<file path="src/rtl/pipe_pkg.sv">
// Shared pipeline types: decoded control bundle, ALU op encodings and datapath widths.
package pipe_pkg;

    localparam int PIPE_XLEN   = 32;
    localparam int PIPE_REG_AW = 5;

    typedef enum logic [3:0] {
        ALU_ADD  = 4'h0,
        ALU_SUB  = 4'h1,
        ALU_AND  = 4'h2,
        ALU_OR   = 4'h3,
        ALU_XOR  = 4'h4,
        ALU_SLL  = 4'h5,
        ALU_SRL  = 4'h6,
        ALU_SRA  = 4'h7,
        ALU_SLT  = 4'h8,
        ALU_SLTU = 4'h9,
        ALU_LUI  = 4'hA
    } alu_op_e;

    typedef struct packed {
        alu_op_e alu_op;
        logic    alu_src;
        logic    mem_read;
        logic    mem_write;
        logic    reg_write_en;
        logic    mem_to_reg;
    } ctrl_t;

    localparam ctrl_t CTRL_NOP = '{alu_op: ALU_ADD, default: 1'b0};

    // Saturating increment for 32-bit event counters.
    function automatic logic [31:0] sat_inc32(input logic [31:0] cnt);
        return (cnt == 32'hFFFF_FFFF) ? cnt : cnt + 32'd1;
    endfunction

endpackage

</file>
<file path="src/rtl/id_hazard_unit.sv">
// Combinational ID-stage logic: operand select with x0 forcing and WB bypass,
// load-use detection and the stall request toward IF/ID.
module id_hazard_unit
    import pipe_pkg::*;
#(
    parameter int XLEN   = PIPE_XLEN,
    parameter int REG_AW = PIPE_REG_AW
) (
    input  logic              in_valid,
    input  logic [REG_AW-1:0] rs1,
    input  logic [REG_AW-1:0] rs2,
    input  logic [XLEN-1:0]   read_data1,
    input  logic [XLEN-1:0]   read_data2,
    input  logic              wb_reg_write,
    input  logic [REG_AW-1:0] wb_rd,
    input  logic [XLEN-1:0]   wb_data,
    input  logic              ex_valid,
    input  logic              ex_mem_read,
    input  logic [REG_AW-1:0] ex_rd,
    input  logic              flush,
    input  logic              ex_hold,
    output logic [XLEN-1:0]   op1,
    output logic [XLEN-1:0]   op2,
    output logic              load_use,
    output logic              stall
);

    // The register file writes on the edge, so a same-cycle read is stale and WB must bypass it.
    function automatic logic [XLEN-1:0] sel_operand(
        input logic [REG_AW-1:0] rs,
        input logic [XLEN-1:0]   rf_data,
        input logic              wb_we,
        input logic [REG_AW-1:0] wb_idx,
        input logic [XLEN-1:0]   wb_val
    );
        if (rs == {REG_AW{1'b0}}) begin
            return {XLEN{1'b0}};
        end else if (wb_we && (wb_idx == rs)) begin
            return wb_val;
        end else begin
            return rf_data;
        end
    endfunction

    logic hit_s;

    // Operand select and hazard detection.
    always_comb begin
        op1      = sel_operand(rs1, read_data1, wb_reg_write, wb_rd, wb_data);
        op2      = sel_operand(rs2, read_data2, wb_reg_write, wb_rd, wb_data);
        hit_s    = (ex_rd == rs1) || (ex_rd == rs2);
        load_use = in_valid && ex_valid && ex_mem_read &&
                   (ex_rd != {REG_AW{1'b0}}) && hit_s;
        stall    = (load_use || ex_hold) && !flush;
    end

endmodule

</file>
<file path="src/rtl/id_ex_stage.sv">
// ID/EX pipeline register with flush/hold/bubble priority.
// Optional performance counters enabled by defining ID_EX_PERF_CNT_EN.
module id_ex_stage
    import pipe_pkg::*;
#(
    parameter int XLEN   = PIPE_XLEN,
    parameter int REG_AW = PIPE_REG_AW
) (
    input  logic              Clk,
    input  logic              Rst_n,
    input  logic              InValid,
    input  logic [XLEN-1:0]   InPC,
    input  logic [REG_AW-1:0] Rs1,
    input  logic [REG_AW-1:0] Rs2,
    input  logic [REG_AW-1:0] Rd,
    input  logic [XLEN-1:0]   Imm,
    input  ctrl_t             InCtrl,
    input  logic [XLEN-1:0]   ReadData1,
    input  logic [XLEN-1:0]   ReadData2,
    output logic              RegRead,
    input  logic              WbRegWrite,
    input  logic [REG_AW-1:0] WbRd,
    input  logic [XLEN-1:0]   WbData,
    input  logic              Flush,
    input  logic              ExHold,
    output logic              Stall,
    output logic              ExValid,
    output logic [XLEN-1:0]   ExPC,
    output logic [XLEN-1:0]   ExImm,
    output logic [XLEN-1:0]   ExOp1,
    output logic [XLEN-1:0]   ExOp2,
    output logic [REG_AW-1:0] ExRs1,
    output logic [REG_AW-1:0] ExRs2,
    output logic [REG_AW-1:0] ExRd,
    output ctrl_t             ExCtrl
`ifdef ID_EX_PERF_CNT_EN
    ,
    output logic [31:0]       StallCount,
    output logic [31:0]       FlushCount
`endif
);

    logic [XLEN-1:0]   op1_s;
    logic [XLEN-1:0]   op2_s;
    logic              load_use_s;
    logic              ex_valid_r;
    logic [XLEN-1:0]   ex_pc_r;
    logic [XLEN-1:0]   ex_imm_r;
    logic [XLEN-1:0]   ex_op1_r;
    logic [XLEN-1:0]   ex_op2_r;
    logic [REG_AW-1:0] ex_rs1_r;
    logic [REG_AW-1:0] ex_rs2_r;
    logic [REG_AW-1:0] ex_rd_r;
    ctrl_t             ex_ctrl_r;

    id_hazard_unit #(
        .XLEN   (XLEN),
        .REG_AW (REG_AW)
    ) u_hazard (
        .in_valid     (InValid),
        .rs1          (Rs1),
        .rs2          (Rs2),
        .read_data1   (ReadData1),
        .read_data2   (ReadData2),
        .wb_reg_write (WbRegWrite),
        .wb_rd        (WbRd),
        .wb_data      (WbData),
        .ex_valid     (ex_valid_r),
        .ex_mem_read  (ex_ctrl_r.mem_read),
        .ex_rd        (ex_rd_r),
        .flush        (Flush),
        .ex_hold      (ExHold),
        .op1          (op1_s),
        .op2          (op2_s),
        .load_use     (load_use_s),
        .stall        (Stall)
    );

    // ID/EX register: flush beats hold, hold beats bubble, otherwise load.
    always_ff @(posedge Clk or negedge Rst_n) begin
        if (!Rst_n) begin
            ex_valid_r <= 1'b0;
            ex_pc_r    <= {XLEN{1'b0}};
            ex_imm_r   <= {XLEN{1'b0}};
            ex_op1_r   <= {XLEN{1'b0}};
            ex_op2_r   <= {XLEN{1'b0}};
            ex_rs1_r   <= {REG_AW{1'b0}};
            ex_rs2_r   <= {REG_AW{1'b0}};
            ex_rd_r    <= {REG_AW{1'b0}};
            ex_ctrl_r  <= CTRL_NOP;
        end else if (Flush) begin
            ex_valid_r <= 1'b0;
            ex_ctrl_r  <= CTRL_NOP;
        end else if (ExHold) begin
            ex_valid_r <= ex_valid_r;
        end else if (load_use_s) begin
            ex_valid_r <= 1'b0;
            ex_ctrl_r  <= CTRL_NOP;
        end else begin
            ex_valid_r <= InValid;
            ex_pc_r    <= InPC;
            ex_imm_r   <= Imm;
            ex_op1_r   <= op1_s;
            ex_op2_r   <= op2_s;
            ex_rs1_r   <= Rs1;
            ex_rs2_r   <= Rs2;
            ex_rd_r    <= Rd;
            // An invalid entry must never carry live control bits into EX.
            ex_ctrl_r  <= InValid ? InCtrl : CTRL_NOP;
        end
    end

    assign RegRead = InValid;
    assign ExValid = ex_valid_r;
    assign ExPC    = ex_pc_r;
    assign ExImm   = ex_imm_r;
    assign ExOp1   = ex_op1_r;
    assign ExOp2   = ex_op2_r;
    assign ExRs1   = ex_rs1_r;
    assign ExRs2   = ex_rs2_r;
    assign ExRd    = ex_rd_r;
    assign ExCtrl  = ex_ctrl_r;

`ifdef ID_EX_PERF_CNT_EN
    logic [31:0] stall_cnt_r;
    logic [31:0] flush_cnt_r;

    // Saturating event counters; holds are not counted as load-use stalls.
    always_ff @(posedge Clk or negedge Rst_n) begin
        if (!Rst_n) begin
            stall_cnt_r <= 32'd0;
            flush_cnt_r <= 32'd0;
        end else begin
            if (load_use_s && !Flush && !ExHold) begin
                stall_cnt_r <= sat_inc32(stall_cnt_r);
            end else begin
                stall_cnt_r <= stall_cnt_r;
            end
            if (Flush) begin
                flush_cnt_r <= sat_inc32(flush_cnt_r);
            end else begin
                flush_cnt_r <= flush_cnt_r;
            end
        end
    end

    assign StallCount = stall_cnt_r;
    assign FlushCount = flush_cnt_r;
`endif

endmodule

</file>
<file path="config.mk">
export PLATFORM = ihp-sg13g2
export DESIGN_NAME = id_ex_stage
export DESIGN_NICKNAME = d
export VERILOG_FILES = /design/src/rtl/pipe_pkg.sv /design/src/rtl/id_hazard_unit.sv /design/src/rtl/id_ex_stage.sv
export SDC_FILE = /design/constraint.sdc
export NUM_CORES = 1
export LEC_CHECK = 0
export BUFFER_PORTS_ARGS = -buffer_cell sg13g2_buf_2
export CAP_MARGIN = 20
export CORE_MARGIN = 20
export CORE_UTILIZATION = 45
export DETAILED_ROUTE_END_ITERATION = 10
export PLACE_DENSITY_LB_ADDON = 0.2
export SYNTH_ARGS = -nofsm -noshare
export SYNTH_HDL_FRONTEND = slang
export SYNTH_SLANG_ARGS = --single-unit
</file>
<file path="constraint.sdc">
create_clock -name Clk -period 1.1 [get_ports Clk]
set_input_delay 0.055 -clock Clk [delete_from_list [all_inputs] [get_ports Clk]]
set_output_delay 0.055 -clock Clk [all_outputs]
set_load 0.02 [all_outputs]
</file>
== Word-level counts from Yosys, hierarchy flattened ==
Index checks and enable logic that the tools add are counted.
Storage, ports and cells
  register bits: 153
  bits in latches: 0
  bits in writable memories: 0
  memory bits (read-only): 0
  input port bits: 195
  output and inout port bits: 155
  memories: 0
Operators by class
  add/subtract/negate cells: 0
  multipliers: 0
  divide/modulo/power cells: 0
  $lt $le $gt $ge: 0
  eq/ne operators: 5
  shift-type cells: 0
  muxes and demuxes: 11
  bitwise gates (word level): 3
  reduce and logical (&&, ||, !) cells: 14
Operator list (count)
  2-to-1 mux 32 bit: 4
  2-to-1 mux 9 bit: 4
  == test 5 bit: 4
  logical NOT 5 bit: 2
  logical AND 1 bit: 7
  nonzero test 5 bit: 1
  2-to-1 mux 1 bit: 3
  inverter 1 bit: 3
  AND reduction 3 bit: 1
  logical OR 1 bit: 2
  != test 2 bit, second input constant: 1
  logical NOT 1 bit: 1

== Longest topological paths before layout ==
  depth after elaboration: 7
  gate-level depth with buffers: 8
  gate-level depth less buffers: 5

== Cells and area by module ==
Synthesis repeated with hierarchy kept, for this count alone.
Unflattened totals
  cells, all modules: 622
  area total of the unflattened synthesis: 13919.7 um^2
By module, submodules not included
  id_ex_stage: instances 1, cells each 349, area an instance 10973.2 um^2, seq. area each 7495.3 um^2
  id_hazard_unit: instances 1, cells each 273, area an instance 2946.5 um^2, seq. area each 0.0 um^2

== Least setup slack after synthesis ==
No wires, ideal clock.
  kind: flip-flop to flip-flop
  from: register ex_rd_r[4] (netlist: ExRd[4])
  to: register ex_imm_r[0] (netlist: ExImm[0])
  setup time: 0.122 ns
  arrival time: 1.171 ns
  setup slack: -0.193 ns
  cell stages (with the launch flop): 9
  buffers on the path: 3
  period minus slack after synthesis: 1.293 ns
  cells stage by stage: dfrbpq_1 > xor2_1 > nor3_1 > a22oi_1 > o21ai_1 > buf_8 > buf_16 > buf_16 > mux2_1
On the way
  word-level cells in the longest chain between the ends: 5
  elaborated cells on any way between the ends: 8
  those cells by class: eq/ne (2); bitwise (1); reduce/logical (5)
Ends and longest elaborated chain
  start: declaration: line id_ex_stage.sv:53  | logic [REG_AW-1:0] ex_rd_r;
  start signal: assignment: line id_ex_stage.sv:89  | ex_rd_r <= {REG_AW{1'b0}};
  start signal: assignment: line id_ex_stage.sv:107  | ex_rd_r <= Rd;
  == test 5 bit or nonzero test 5 bit (tied branches): line id_hazard_unit.sv:51, id_hazard_unit.sv:53
  logical OR 1 bit or logical AND 1 bit (tied branches): line id_hazard_unit.sv:51, id_hazard_unit.sv:52
  logical AND 1 bit (*): line id_hazard_unit.sv:53  | (ex_rd != {REG_AW{1'b0}}) && hit_s;
  inverter 1 bit (no line) (*)
  AND reduction 3 bit (no line) (*)
  end signal: assignment: line id_ex_stage.sv:84  | ex_imm_r <= {XLEN{1'b0}};
  end signal: assignment: line id_ex_stage.sv:102  | ex_imm_r <= Imm;
  end: declaration: line id_ex_stage.sv:48  | logic [XLEN-1:0] ex_imm_r;
Mark *: on every way between the ends. The rest lies on a longest branch, timed or not.
A chain may end at the register's enable or synchronous reset.

== Worst setup path in the final report ==
  from: register ex_rd_r[3] (netlist: ExRd[3])
  to: output port Stall
On the way
  word-level cells in the longest chain between the ends: 5
  elaborated cells on any way between the ends: 8
  those cells by class: eq/ne (2); reduce/logical (6)
Ends and longest elaborated chain
  == test 5 bit or nonzero test 5 bit (tied branches): line id_hazard_unit.sv:51, id_hazard_unit.sv:53
  logical OR 1 bit or logical AND 1 bit (tied branches): line id_hazard_unit.sv:51, id_hazard_unit.sv:52
  logical AND 1 bit (*): line id_hazard_unit.sv:53
  logical OR 1 bit (*): line id_hazard_unit.sv:54  | stall = (load_use || ex_hold) && !flush;
  logical AND 1 bit (*): line id_hazard_unit.sv:54
  end: declaration: line id_ex_stage.sv:26  | output logic Stall,
Marks and branches as above.

==> results.yml <==
sta:
  setup_slack_ns: -0.4095
  drv_fanout: 1
  tightest_slew_ns: 0.2469
  skew_ns: 0.01365
  holdWs_ns: 0.008270
  timing.fmax_ghz: 0.6625
  slew_viol_final: 0
  setup_tns_ns: -42.87
  rsz0062_at_grt: "yes"
  period_needed_ns: 1.509
  slew_headroom: 0.9015
  finalSetupViolCount: 145
  post-route-period-util: 1.372
  hold_viol: 0
clock_network:
  clk_pin_slew_ns: 0.03
  cts_root_buffer: "buf_8"
  clock-sinks: 153
  numCtsBuffers: 49
  htreeDepth: 5
  cts_tree: "done"
  clock_latency_ns: 0.38
  clk_path_buf_depth: 3
synth:
  postSynthAreaPerCell_um2: 21.46
  syn_nets: 829
  synth_area_um2: 13600
  synthTopCellsByArea: "dfrbpq_1 55%, mux2_1 19%, o21ai_1 5.1%"
  netlist_top_cells_count: "153 x dfrbpq_1, 143 x mux2_1, 76 x o21ai_1, 74 x a21oi_1, 64 x nand3_1"
  post-synth-top-area-cell: "dfrbpq_1"
  yosys_warnings: 1
  ys_seq_area_frac: 0.5510
  synth_cells: 634
  yosys.cell_types.count: 24
  yosysMostFrequentCell: "dfrbpq_1"
  ys.flop_type: "dfrbpq_1"
  yosysTopAreaCellShare: 0.5510
  ys_seq_elements: 153
worst_setup_path:
  cp_num_buf_inv: 4
  r2r_cells: 11
  worstSetupPathType: "reg -> out"
  required_ns: 1.04
  cp-startpoint: "ExRd[3]$_DFFE_PN0P_"
  r2r_slack_ns: -0.36
  path_delay_family: "buffers and inverters"
  cp_data_arrival_time_ns: 1.45
  setup.worst_path.end_class: "output pin"
  cpMaxStageDelayCell: "dfrbpq_2"
  start_kind: "flip-flop"
  cp_max_fo: 8
  critPathMaxStageDelay_ns: 0.21
  cp_common_cell: "buf_2"
  regToRegStartpoint: "ExRd[3]$_DFFE_PN0P_"
  worst-path-stages: 9
  crit_chain: "buf_2 -> nor4_2 -> nand2b_1 -> nand4_1 -> buf_2 -> buf_4 -> o21ai_1 -> nor2b_1 -> buf_2"
floorplanning:
  dieArea_um2: 45740
  num_rows: 45
  initial_core_util: 0.4615
  die_width_um: 213.9
  die_h_um: 213.9
  ioPinCount: 350
  core_area_um2: 29470
  taps: 0
detailed_routing:
  vias_per_cell: 6.032
  ant_nets: 0
  avgRoutedWirePerCell_um: 36.02
  vias: 8029
  top_layer: "Metal5"
  drt-initial-drc-count: 527
  wl_metal2_um: 25590
  routed-wl-metal4_um: 2733
  drt_pass1_iterations: 5
  routed_wl_um: 47940
  wl_metal3_um: 19610
  drc: 0
global_routing:
  grt_pass1_wl_um: 64250
  grt_max_degree: 17
  grt-ovfl-total: 0
  antenna_found_initial: 0
  grt.total_usage: 0.1274
  grt_pass1_vias: 8093
outcome:
  status: "finished with violations"
  violations: "max-fanout violations, negative setup slack"
placement:
  gp_congestion: 0.6161
  portBuffers: 349
  dp_hpwl_um: 30310
  placedInstanceArea_um2: 17880
pwr:
  ir_drop_mv: 10.89
  leakage_nw: 676.4
  power_density_nw_per_um2: 791.1
hold_path:
  worstHoldStart: "ReadData2[15]"
  holdPathStages: 4
  hold_path.class: "in -> reg"
layout:
  fin_util: 0.7989
  num-nets-final: 1520
  final_layout_size_suffix_gt1_frac: 0.3884
  area_delta_synth_final_pct: 73.11
  diodes: 0
  finalInstanceArea_um2: 23550
  fill_cells: 975
job:
  maxCapViolations: 0
-- power by group --
| part | total, mW | internal (mW) | switching [mW] |
|---|---|---|---|
| Sequential | 8.78 | 8.44 | 0.343 |
| Combinational | 3.48 | 1.89 | 1.59 |
| Clock | 6.37 | 4.34 | 2.03 |
-- cells by family (layout without fill, tap and decap cells) --
family	count (synthesis)	after routing	share of synthesized area
compound gates	151	151	0.1008
flops	153	153	0.5510
mux	143	143	0.1907
simple gates	105	105	0.07176
buf+inv	62	759	0.06429
xor+xnor	20	20	0.02134
-- flip-flops by register name, indices dropped and copies added, names as in the netlist --
name and flops:
ExRs1 5, ExPC 32, ExImm 32, ExRs2 5, ExOp2 32, ExRd 5, ExValid 1, ExCtrl 9
ExOp1 32
-- final cells by class --
| cell class | instances | area [um2] | share of cell area |
|---|---|---|---|
| Inverter | 1 | 5.443 | 0.0002312 |
| Clock inverter | 7 | 38.10 | 0.001618 |
| Sequential cell | 153 | 7504 | 0.3187 |
| Timing Repair Buffer | 701 | 9230 | 0.3920 |
| Clock buffer | 50 | 1511 | 0.06419 |
| Multi-Input combinational cell | 419 | 5258 | 0.2233 |
-- cells in the final DEF (no fill, tap or decap), drive strengths merged, types with 4 or more instances in the layout --
cell	instances
a21oi	74
and3	8
buf	576
dfrbpq	153
dlygate4sd3	175
inv	8
mux2	143
nand2	12
nand3	64
nor2b	4
o21ai	76
xnor2	10
xor2	10
-- through the flow --
step | total power [mW] | setup WS (ns) | instances
2_1_floorplan | 10.08 | -0.1391 | 634
3_3_place_gp | 11.47 | -0.2094 | 1077
3_5_place_dp | 11.50 | -0.2562 | 1077
4_1_cts | 18.25 | -0.3373 | 1312
5_1_grt | 19.13 | -0.4988 | 1331
6_report | 18.63 | -0.4095 | 1331
-- layer usage --
metal	up-vias	global-route usage
Metal2	3908	0.3301
Metal5	-	0
Metal4	2	0.01191
Metal3	322	0.1854
Metal1	3797	-
-- final timing paths --
kind / end
worst min register to register: ExCtrl[0]$_DFFE_PN0P_
max in group asynchronous: ExPC[19]$_DFFE_PN0P_
worst max register to register: ExOp2[0]$_DFFE_PN0P_
min in group asynchronous: ExOp2[9]$_DFFE_PN0P_
worst min-delay path: ExOp2[15]$_DFFE_PN0P_
worst max-delay path: Stall
-- timing repair --
item | CTS | global route
endpoints found under the setup margin | 151 | 154
pin swaps | 5 | 5
resized for setup | 47 | 43
hold endpoints to repair | 135 | 9
setup buffers | 14 | 11
hold buffers | 165 | 10
-- worst register-to-register path, delay by kind of cell, from the launching register on --
kind,cells,stage delay [ns]
buffers and inverters,6,0.60
AND/OR/NAND/NOR,3,0.22
AO/OA/AOI/OAI,1,0.15
multiplexers,1,0.16
flip-flops,1,0.21
(Power assumes the default switching activity.)
